<file path="src/rtl/frame_pkg.sv">
// Shared constants and types for the framed byte transmitter.
//   K28_5          comma byte that opens every frame
//   BYTES_PER_WORD bytes unpacked from each 32-bit FIFO word
//   state_t        transmitter FSM states
package frame_pkg;
  localparam logic [7:0] K28_5          = 8'hBC;
  localparam int         BYTES_PER_WORD = 4;

  typedef enum logic [1:0] {IDLE, HEADER, PAYLOAD, DONE} state_t;
endpackage

</file>
<file path="src/rtl/word_byte_unpacker.sv">
// Splits 32-bit FWFT FIFO words into bytes, MSB first.
//   take        request the next payload byte (byte_nxt is valid this cycle)
//   clr         drop any unsent bytes of the held word (bsel -> 0)
//   uf_clr      clear the sticky underflow flag
//   word        FIFO head word, fifo_empty its empty flag
//   byte_nxt    byte to launch at the coming edge (combinational)
//   fifo_rd_en  registered pop strobe, high in the cycle the word's MSB is on fd
//   underflow   sticky, set when a word was needed but the FIFO was empty
module word_byte_unpacker
  import frame_pkg::*;
#(
  parameter logic [7:0] FILL_BYTE = 8'h00
) (
  input  logic        clk,
  input  logic        rst,
  input  logic        take,
  input  logic        clr,
  input  logic        uf_clr,
  input  logic [31:0] word,
  input  logic        fifo_empty,
  output logic [7:0]  byte_nxt,
  output logic        fifo_rd_en,
  output logic        underflow
);
  localparam logic [1:0] BSEL_LAST = 2'(BYTES_PER_WORD - 1);

  logic [1:0]  bsel;
  logic [23:0] hold;
  logic        need_word;
  logic        pop;

  assign need_word = take && (bsel == 2'd0);
  assign pop       = need_word && !fifo_empty;

  always_comb begin
    byte_nxt = FILL_BYTE;
    unique case (bsel)
      2'd0:    if (!fifo_empty) byte_nxt = word[31:24];
      2'd1:    byte_nxt = hold[23:16];
      2'd2:    byte_nxt = hold[15:8];
      default: byte_nxt = hold[7:0];
    endcase
  end

  // The FWFT head word is consumed at the edge that launches its MSB; the
  // strobe follows one cycle later so it lines up with that byte on fd and
  // the FIFO advances at the next edge, long before bsel returns to 0.
  always_ff @(posedge clk) begin
    if (rst) begin
      bsel       <= 2'd0;
      hold       <= 24'd0;
      fifo_rd_en <= 1'b0;
      underflow  <= 1'b0;
    end else begin
      fifo_rd_en <= pop;
      if (clr)
        bsel <= 2'd0;
      else if (pop || (take && bsel != 2'd0))
        bsel <= (bsel == BSEL_LAST) ? 2'd0 : bsel + 2'd1;
      if (pop)
        hold <= word[23:0];
      if (uf_clr)
        underflow <= 1'b0;
      else if (need_word && fifo_empty)
        underflow <= 1'b1;
    end
  end
endmodule

</file>
<file path="src/rtl/frame_byte_tx.sv">
// Framed byte-stream transmitter. Each frame is a K28.5 header byte followed
// by FRAME_WIDTH-1 payload bytes unpacked from a FWFT FIFO (bits [31:0]).
//   clk, rst           clock, synchronous active-high reset
//   start, stop, mode  run control (mode 1: NFRAMES frames, 0: until stop)
//   fifo_dout/empty    FWFT FIFO head; fifo_rd_en pop strobe
//   fd, fd_valid       byte stream (launched on posedge)
//   busy, done         run status; done is a one-cycle end-of-run pulse
//   underflow          sticky FIFO-starvation flag; frame_cnt frames sent
module frame_byte_tx
  import frame_pkg::*;
#(
  parameter int         FIFO_WIDTH  = 36,
  parameter int         FRAME_WIDTH = 48,
  parameter int         NFRAMES     = 100,
  parameter logic [7:0] FILL_BYTE   = 8'h00
) (
  input  logic                  clk,
  input  logic                  rst,
  input  logic                  start,
  input  logic                  stop,
  input  logic                  mode,
  input  logic [FIFO_WIDTH-1:0] fifo_dout,
  input  logic                  fifo_empty,
  output logic                  fifo_rd_en,
  output logic [7:0]            fd,
  output logic                  fd_valid,
  output logic                  busy,
  output logic                  done,
  output logic                  underflow,
  output logic [9:0]            frame_cnt
);
  localparam int IDX_W = $clog2(FRAME_WIDTH);

  state_t           state, state_nxt;
  logic [IDX_W-1:0] idx;
  logic             stop_pend;
  logic             last;
  logic [9:0]       fc_inc;
  logic             take, clr, uf_clr;
  logic [7:0]       byte_nxt;

  // Upper FIFO bits carry sideband that this block does not transmit.
  logic unused_hi;
  assign unused_hi = ^{1'b0, fifo_dout[FIFO_WIDTH-1:32]};

  assign last   = (idx == IDX_W'(FRAME_WIDTH - 1));
  assign fc_inc = (frame_cnt == 10'h3FF) ? frame_cnt : frame_cnt + 10'd1;

  always_comb begin
    state_nxt = state;
    take      = 1'b0;
    clr       = 1'b0;
    uf_clr    = 1'b0;
    unique case (state)
      IDLE:
        if (start) begin
          state_nxt = HEADER;
          uf_clr    = 1'b1;
        end
      HEADER: begin
        state_nxt = PAYLOAD;
        take      = 1'b1;
      end
      PAYLOAD:
        if (last) begin
          // stop arriving on the final byte still ends the run here
          if ((mode && (frame_cnt + 10'd1 == 10'(NFRAMES))) || stop_pend || stop)
            state_nxt = DONE;
          else
            state_nxt = HEADER;
        end else begin
          take = 1'b1;
        end
      default: begin
        state_nxt = IDLE;
        clr       = 1'b1;
      end
    endcase
  end

  always_ff @(posedge clk) begin
    if (rst) state <= IDLE;
    else     state <= state_nxt;
  end

  // Outputs are registered from the next state so fd shows BC the cycle
  // after start is sampled.
  always_ff @(posedge clk) begin
    if (rst) begin
      idx       <= '0;
      stop_pend <= 1'b0;
      frame_cnt <= 10'd0;
      fd        <= 8'd0;
      fd_valid  <= 1'b0;
      busy      <= 1'b0;
      done      <= 1'b0;
    end else begin
      if (state == IDLE && start) begin
        frame_cnt <= 10'd0;
        stop_pend <= stop;
      end else if (state == HEADER || state == PAYLOAD) begin
        stop_pend <= stop_pend | stop;
      end
      if (take)
        idx <= (state == HEADER) ? IDX_W'(1) : idx + IDX_W'(1);
      if (state == PAYLOAD && last)
        frame_cnt <= fc_inc;
      fd_valid <= (state_nxt == HEADER) || (state_nxt == PAYLOAD);
      busy     <= (state_nxt == HEADER) || (state_nxt == PAYLOAD);
      done     <= (state_nxt == DONE);
      unique case (state_nxt)
        HEADER:  fd <= K28_5;
        PAYLOAD: fd <= byte_nxt;
        default: fd <= 8'd0;
      endcase
    end
  end

  word_byte_unpacker #(.FILL_BYTE(FILL_BYTE)) u_unpack (
    .clk        (clk),
    .rst        (rst),
    .take       (take),
    .clr        (clr),
    .uf_clr     (uf_clr),
    .word       (fifo_dout[31:0]),
    .fifo_empty (fifo_empty),
    .byte_nxt   (byte_nxt),
    .fifo_rd_en (fifo_rd_en),
    .underflow  (underflow)
  );
endmodule

</file>
<file path="config.mk">
export PLATFORM = asap7
export DESIGN_NAME = frame_byte_tx
export DESIGN_NICKNAME = d
export VERILOG_FILES = /design/src/rtl/frame_pkg.sv /design/src/rtl/word_byte_unpacker.sv /design/src/rtl/frame_byte_tx.sv
export SDC_FILE = /design/constraint.sdc
export NUM_CORES = 1
export LEC_CHECK = 0
export BUFFER_PORTS_ARGS = -buffer_cell BUFx2_ASAP7_75t_R
export CAP_MARGIN = 0
export CORE_MARGIN = 2
export CORE_UTILIZATION = 45
export CORNER = BC
export DETAILED_ROUTE_END_ITERATION = 8
export GPL_TIMING_DRIVEN = 1
export HOLD_SLACK_MARGIN = 12.0
export PLACE_DENSITY = 0.69
export SETUP_SLACK_MARGIN = 5.0
export SYNTH_ARGS = -nofsm -noshare
export SYNTH_HDL_FRONTEND = slang
export SYNTH_SLANG_ARGS = --single-unit
</file>
<file path="constraint.sdc">
# times in ps, capacitances in fF
create_clock -name clk -period 380 [get_ports clk]
set_input_delay 19 -clock clk [delete_from_list [all_inputs] [get_ports clk]]
set_output_delay 19 -clock clk [all_outputs]
set_load 2 [all_outputs]
</file>
# --- After elaboration in Yosys (flattened, before gate mapping) ---
# Index checks and enable logic that the tools add are counted.
totals:
  latch_bits: 0
  register_bits: 57
  memories: 0
  romBits: 0
  mem_bits_rw: 0
op_classes:
  multipliers: 0
  div_mod_pow: 0
  n_shift: 0
  reduce_logical: 22
  n_mux: 18
  magnitude_cmp: 0
  eq_ne: 12
  n_addsub: 3
  bitwise: 2
op_table:
  columns: ["cell", "n"]
  rows:
  - ["10-bit two-way mux", 3]
  - ["8-bit case mux with 3 select lines", 1]
  - ["8-bit case mux with 2 select lines", 1]
  - ["10-bit by 1-bit adder with 10-bit output (second input constant)", 1]
  - ["10-bit == test (second input constant)", 1]
  - ["10-bit by 7-bit == test with 1-bit output (second input constant)", 1]
  - ["2-bit == test (second input constant)", 5]
  - ["2-bit two-way mux", 4]
  - ["8-bit two-way mux", 1]
  - ["1-bit logical AND", 7]
  - ["6-bit by 1-bit adder with 6-bit output (second input constant)", 1]
  - ["2-bit by 1-bit == test with 1-bit output (second input constant)", 3]
  - ["6-bit == test (second input constant)", 1]
  - ["6-bit two-way mux", 1]
  - ["2-bit case mux with 3 select lines", 1]
  - ["2-bit nonzero test", 3]
  - ["1-bit logical OR", 5]
  - ["1-bit two-way mux", 5]
  - ["2-bit logical NOT", 2]
  - ["2-bit OR reduction", 2]
  - ["3-bit OR reduction", 1]
  - ["2-bit by 1-bit adder with 2-bit output (second input constant)", 1]
  - ["2-bit inequality test (second input constant)", 1]
  - ["1-bit case mux with 2 select lines", 1]
  - ["4 further kinds", 4]

# --- Depth between registers and ports, before layout ---
# Gate-level depths: netlist of the first run.
logic_depth:
  ltp_word: 10
  depth_mapped: 9
  ltp_nobuf: 6

# --- Cells and area by module ---
# From an unflattened synthesis of the first run, not the netlist that was laid out.
hier_totals:
  cells_unflattened: 352
  hier_area_um2: 42.792
by_module_without_submodules:
  columns: ["module", "cells_per_inst", "n_inst", "area_per_inst_um2"]
  rows:
  - ["frame_byte_tx", 177, 1, 21.433]
  - ["word_byte_unpacker", 175, 1, 21.360]

# --- Worst setup path after synthesis of the first run ---
# Ideal clock, no wire load.
synth_timing:
  path_type: "flip-flop to flip-flop"
  start: "register frame_cnt[4]"
  end: "register frame_cnt[3]"
  path_slack_ps: 154.8
  path_stages_with_launch: 8
  path_buffers: 1
  t_arrival_ps: 210.3
  synth_period_minus_slack_ps: 225.2
  path_cell_list: "DFFHQNx1 > OR5x1 > BUFx3 > OR4x1 > NAND3x1 > OR2x2 > XNOR2x2 > AND2x4"
synth_between:
  elab_chain_cells: 3
synth_rtl:
  columns: ["item", "line", "text"]
  rows:
  - ["start: declaration", "frame_byte_tx.sv:30", "output logic [9:0] frame_cnt"]
  - ["start signal: assignment", "frame_byte_tx.sv:107", "frame_cnt <= fc_inc;"]
  - ["10-bit == test", "frame_byte_tx.sv:47", "assign fc_inc = (frame_cnt == 10'h3FF) ? frame_cnt : frame_cnt + 10'd1;"]
  - ["2-bit inequality test (no line)", null, null]
  - ["2-bit AND reduction (no line)", null, null]
# No other way between the ends.
# A chain may end at the register's enable or synchronous reset.

# --- Worst setup path after layout of the first run ---
layout_timing:
  start: "register idx[0]"
  end: "register u_unpack.hold[18]"
layout_between:
  elab_chain_cells: 5
layout_rtl:
  columns: ["item", "line", "text"]
  rows:
  - ["start: declaration", "frame_byte_tx.sv:35", "logic [IDX_W-1:0] idx;"]
  - ["start signal: assignment", "frame_byte_tx.sv:105", "idx <= (state == HEADER) ? IDX_W'(1) : idx + IDX_W'(1);"]
  - ["6-bit == test", "frame_byte_tx.sv:46", "assign last = (idx == IDX_W'(FRAME_WIDTH - 1));"]
  - ["1-bit two-way mux", "frame_byte_tx.sv:65", "if (last) begin"]
  - ["1-bit case mux with 2 select lines", "frame_byte_tx.sv:54", "unique case (state)"]
  - ["1-bit logical AND", "word_byte_unpacker.sv:32", "assign need_word = take && (bsel == 2'd0);"]
  - ["1-bit logical AND", "word_byte_unpacker.sv:33", "assign pop = need_word && !fifo_empty;"]
  - ["end signal: assignment", "word_byte_unpacker.sv:61", "hold <= word[23:0];"]
  - ["end: declaration", "word_byte_unpacker.sv:28", "logic [23:0] hold;"]
# No other way between the ends.

==> results.sh, run 1 <==
export IMPL_syn_nets=359
export IMPL_critPathKind="reg2reg"
export IMPL_gr_total_overflow=0
export IMPL_pwr_share_seq_pct=48.5
export IMPL_ir_drop_uv=3120
export IMPL_clock_sinks=57
export IMPL_synth_area_um2=40.6
export IMPL_synthSimpleGateAreaFrac_pct=24.7
export IMPL_area_growth_pct=24.6
export IMPL_grt_pass1_vias=2856
export IMPL_power_switching_uw=135
export IMPL_cts_max_path_buffers=2
export IMPL_multi_input_area_um2=20.0
export IMPL_cp_slowest_cell="OR4x1"
export IMPL_pwr_share_comb_pct=17.9
export IMPL_grt_pass1_wl_mm=1.32
export IMPL_dp_slack_ps=99.7
export IMPL_wl_m3_um=379
export IMPL_drv_slew=0
export IMPL_setup_viol=0
export IMPL_track_usage_pct=5.65
export IMPL_ys_ff_latch=57
export IMPL_ctsHoldBuffers=54
export IMPL_cts_max_level=3
export IMPL_floorplan_initialDensity_pct=46.9
export IMPL_clk_latency_ps=44
export IMPL_first_pass_iters=4
export IMPL_m2Wirelength_um=333
export IMPL_fp_row_count=34
export IMPL_antenna_cells=0
export IMPL_endpoint_kind="register"
export IMPL_vias=3101
export IMPL_die_h_um=13.5
export IMPL_yosysSeqAreaShare_pct=40.9
export IMPL_fmax_ghz=3.54
export IMPL_nets=464
export IMPL_drive_gt1_share_pct=50.4
export IMPL_cts_setup_buffers=0
export IMPL_sw_frac_of_total_pct=25.6
export IMPL_r2r_slack_ps=97
export IMPL_avgViaCountPerCell=6.26
export IMPL_cts_tree="built"
export IMPL_grt_setup_unrepaired="false"
export IMPL_status="completed"
export IMPL_synth_xor_area_share_pct=0.789
export IMPL_setup_ws_ps=97.2
export IMPL_worstPathArrival_ps=319
export IMPL_critical_path_cell_chain="NOR2x1 > AND4x2 > OA21x2 > OR4x1 > BUFx6f > NAND2x1 > OA211x2"
export IMPL_finalHoldViolations=0
export IMPL_p_int_uw=391
export IMPL_gp_congestion=0.548
export IMPL_path_clk_slew_ps=22
export IMPL_yosys_area_share_adder_pct=0
export IMPL_cp_max_fo=37
export IMPL_io_buffer_count=60
export IMPL_fin_crit_ps=283
export IMPL_clockRootBuffer="BUFx2"
export IMPL_cp_slowest_stage_delay_ps=61
export IMPL_synth_compound_area_share_pct=23.9
export IMPL_synth_area_per_cell_um2=0.128
export IMPL_antenna_left=0
export IMPL_max_cap_violations=0
export IMPL_tns_ps=0
export IMPL_yosysWarnings=1
export IMPL_die_area_um2=182
export IMPL_hold_ws_ps=16.4
export IMPL_yosysUniqueCellTypes=30
export IMPL_start_kind="register"
export IMPL_power_density_nw_per_um2=10400
export IMPL_routedWlPerCell_um=1.67
export IMPL_clkPwrFrac_pct=33.7
export IMPL_worstPathRequired_ps=417
export IMPL_leakagePower_nw=31.6
export IMPL_wl_um=826
export IMPL_worstMarginPinSlew_ps=151
export IMPL_fin_worst_skew_ps=3.66
export IMPL_drtIter0Drc=124
export IMPL_design_core_area_um2=86.8
export IMPL_dpl_hpwl_um=596
export IMPL_die_w_um=13.5
export IMPL_synth_cells=317
export IMPL_wl_m4_um=69
export IMPL_maxSlewHeadroom_pct=52.7
export IMPL_ios=65
export IMPL_period_share_pct=74.4
export IMPL_synth_comb_area_leader="simple AND/OR/NAND/NOR gates"
export IMPL_regArea_um2=16.6
export IMPL_hold_class="in2reg"
export IMPL_cts_buffers=9
export IMPL_nFillCells=480
export IMPL_cts_resized=0
export IMPL_grt_max_degree=38
export IMPL_drc=0
power groups by stage:
stage	logic, mW	registers, mW	clock network [mW]
CTS	0.0941	0.255	0.179
global placement	0.0814	0.264	0
detailed placement	0.0819	0.264	0
finish	0.0940	0.255	0.177
floorplan	0.0719	0.262	0
global route	0.0993	0.256	0.186
Yosys cell counts, drive strengths merged:
| library cell | number | area, um^2 |
|---|---|---|
| AND2 | 13 | 1.25 |
| AND3 | 12 | 1.06 |
| AND4 | 3 | 0.321 |
| AND5 | 1 | 0.117 |
| AO21 | 15 | 1.31 |
| AOI21 | 9 | 1.05 |
| AOI221 | 1 | 0.204 |
| BUF | 22 | 2.19 |
| DFFHQN | 57 | 16.6 |
| INV | 41 | 1.79 |
| NAND2 | 35 | 3.06 |
| NAND3 | 1 | 0.160 |
| NOR2 | 11 | 0.962 |
| NOR3 | 1 | 0.160 |
| OA21 | 7 | 0.714 |
| OA211 | 47 | 5.48 |
| OAI21 | 8 | 0.933 |
| OR2 | 11 | 1.05 |
| OR3 | 15 | 1.36 |
| OR4 | 4 | 0.408 |
| OR5 | 1 | 0.117 |
| XNOR2 | 2 | 0.321 |
per-stage QoR:
| step | power [mW] | instances | area (um^2) | util (%) |
|---|---|---|---|---|
| after floorplan | 0.334 | 317 | 40.6 | - |
| after global placement | 0.345 | 425 | 45.1 | 51.9 |
| after detailed placement | 0.346 | 425 | 45.1 | 51.9 |
| after CTS | 0.528 | 495 | 50.7 | 58.4 |
| after global routing | 0.541 | 495 | 50.7 | 58.4 |
| final | 0.526 | 495 | 50.7 | 58.4 |
metal layers:
metal,vias up,global-route usage [%],share of wire (%)
M1,1286,-,-
M2,1615,12.3,40
M3,154,10.2,46
M4,46,2.53,8.4
M5,0,2.77,5.2
M6,0,0,0
M7,-,0,0
layout by cell type, fill, tap and decap left out, types with 2 or more instances in the layout:
master | synthesis | layout
OR2x2 | 8 | 8
NOR2x1 | 11 | 11
INVx1 | 41 | 41
OA211x2 | 47 | 47
AOI21x1 | 9 | 9
AND2x4 | 2 | 2
BUFx2 | 12 | 124
BUFx12 | 0 | 2
AND4x1 | 2 | 2
DFFHQNx1 | 57 | 57
OAI21x1 | 8 | 8
BUFx4f | 0 | 4
AND3x1 | 11 | 11
AO21x1 | 15 | 15
XNOR2x2 | 2 | 2
OR3x1 | 14 | 14
NAND2x1 | 35 | 35
AND2x2 | 11 | 11
OA21x2 | 7 | 7
OR2x4 | 3 | 3
OR4x1 | 4 | 4
registers in the layout (all words and copies together), names as in the netlist:
name / count
busy: 1
done: 1
fd: 8
frame_cnt: 10
idx: 6
state: 2
stop_pend: 1
u_unpack.bsel: 2
u_unpack.fifo_rd_en: 1
u_unpack.hold: 24
u_unpack.underflow: 1
critical path: cells and delay by family (launching register included):
kind | cells | cell delay [ps]
simple gates | 4 | 114
compound gates | 2 | 56
flops | 1 | 56
buf+inv | 1 | 36
cells by family (layout without fill, tap and decap cells):
kind of cell,after synthesis,count (layout)
DFF,57,57
and+or+nand+nor,108,108
xor gates and xnor gates,2,2
AOI/OAI and AO/OA,87,87
buffers and inverters,63,173
final cells by class:
cell class                 instances  share of cell area [%]
clock buffer                      16                    3.28
inverter                          41                    3.54
multi-input combinational        197                    39.6
sequential                        57                    32.8
tap                               68                    3.91
timing repair buffer             116                    16.9
final timing paths:
path | startpoint | end | cells past startpoint
hold / removal | fifo_dout[2] | u_unpack.hold[2] | 4
setup / recovery | idx[0] | u_unpack.hold[18] | 7
hold reg to reg | idx[4] | idx[4] | 2
setup reg to reg | idx[0] | u_unpack.hold[18] | 7
Note: power is estimated with default switching activity, not from simulation.
==> run 2, diff against run 1 <==
- PLACE_DENSITY: 0.69 -> 0.71
- clock period: 380 -> 230 ps (I/O delays scaled with it)
==> results.sh, run 2 (synthesis results as in run 1) <==
export IMPL_status="completed"
export IMPL_die_w_um=13.5
export IMPL_power_density_nw_per_um2=18100
export IMPL_die_area_um2=182
export IMPL_dp_slack_ps=13.7
export IMPL_dpl_hpwl_um=606
export IMPL_first_pass_iters=4
export IMPL_cts_resized=0
export IMPL_fp_row_count=34
export IMPL_dpl_instance_area_um2=46.2
export IMPL_max_cap_violations=0
export IMPL_placedCellCount=437
export IMPL_clock_sinks=57
export IMPL_grt_pass1_vias=3233
export IMPL_drc=0
export IMPL_tns_ps=0
export IMPL_leakagePower_nw=35.1
export IMPL_cts_max_path_buffers=2
export IMPL_setup_ws_ps=3.03
export IMPL_nets=501
export IMPL_track_usage_pct=6.04
export IMPL_ios=65
export IMPL_worstMarginPinSlew_ps=84.1
export IMPL_worstPathRequired_ps=268
export IMPL_period_share_pct=98.7
export IMPL_fin_crit_ps=227
export IMPL_postLayoutCoreUtil_pct=62.5
export IMPL_finalHoldViolations=0
export IMPL_drtIter0Drc=109
export IMPL_setup_viol=0
export IMPL_wl_m4_um=80
export IMPL_largest_register_ffs=24
export IMPL_hold_ws_ps=14.2
export IMPL_endpoint_kind="register"
export IMPL_reg_top3="u_unpack.hold (24), frame_cnt (10), fd (8)"
export IMPL_wl_m3_um=446
export IMPL_antenna_left=0
export IMPL_design_core_area_um2=86.8
export IMPL_worstPathArrival_ps=265
export IMPL_cts_tree="built"
export IMPL_start_kind="register"
export IMPL_cts_buffers=9
export IMPL_cp_max_fo=49
export IMPL_clockRootBuffer="BUFx2"
export IMPL_path_clk_slew_ps=22
export IMPL_critPathKind="reg2reg"
export IMPL_fin_cells=532
export IMPL_wl_um=885
export IMPL_gp_congestion=0.547
export IMPL_floorplan_initialDensity_pct=46.9
export IMPL_antenna_cells=0
export IMPL_m2Wirelength_um=313
export IMPL_grt_pass1_wl_mm=1.43
export IMPL_io_buffer_count=60
export IMPL_hold_class="in2reg"
export IMPL_final_cell_mix="BUFx2, DFFHQNx1, OA211x2"
export IMPL_clk_latency_ps=45
export IMPL_avgViaCountPerCell=6.23
export IMPL_gr_total_overflow=0
export IMPL_fin_worst_skew_ps=3.58
export IMPL_routedWlPerCell_um=1.66
export IMPL_grt_setup_unrepaired="false"
export IMPL_final_common_cell="BUFx2"
export IMPL_fin_total_pwr_uw=982
export IMPL_area_growth_pct=33.3
export IMPL_fmax_ghz=4.41
export IMPL_vias=3316
export IMPL_die_h_um=13.5
export IMPL_ir_drop_uv=6880
export IMPL_final_area_um2=54.2
export IMPL_grt_max_degree=50
export IMPL_cts_setup_buffers=0
export IMPL_drv_slew=0
export IMPL_cts_max_level=3
export IMPL_regMostFlops="u_unpack.hold"
export IMPL_maxSlewHeadroom_pct=73.7
export IMPL_drive_gt1_share_pct=54.5
## run 2: cell type report
cell class	instances	area, um^2
clock buffer	15	2.19
clock inverter	1	0.0729
fill	460	32.6
inverter	41	1.79
multi-input combinational	197	20.0
sequential	57	16.6
tap	68	1.98
timing repair buffer	153	11.5
## run 2: worst max-delay path, stage by stage, from the launching register on
cell and delay, ps:
DFFHQNx1 50, NOR2x1 13, AND4x2 23, OA21x2 21, OR4x1 29, BUFx6f 23
NAND2x1 19, OA211x2 22
## run 2: what timing repair did
item,CTS,global route
endpoints found under the hold margin,36,0
endpoints found under the setup margin,0,0
hold buffers,79,0
## run 2: metal layers
layer / GRT usage (%) / share of wire [%] / vias to the layer above
M3: 12.9 / 50 / 176
M4: 2.62 / 9.0 / 60
M2: 11.4 / 35 / 1720
M1: - / - / 1360
M7: 0 / 0 / -
M6: 0 / 0 / 0
M5: 2.48 / 5.0 / 0
## run 2: final timing paths
path	from	endpoint	slack (ps)	cells past startpoint
hold / removal	fifo_dout[27]	fd[3]	14	6
setup reg to reg	idx[1]	u_unpack.hold[5]	3	7
hold reg to reg	u_unpack.underflow	u_unpack.underflow	48	2
setup / recovery	idx[1]	u_unpack.hold[5]	3	7
## run 2: report_power, final
part           internal (mW)  total, mW  switching (mW)
clock                  0.243      0.391           0.148
sequential             0.405      0.419          0.0141
combinational         0.0954      0.172          0.0770
total                  0.743      0.982           0.239
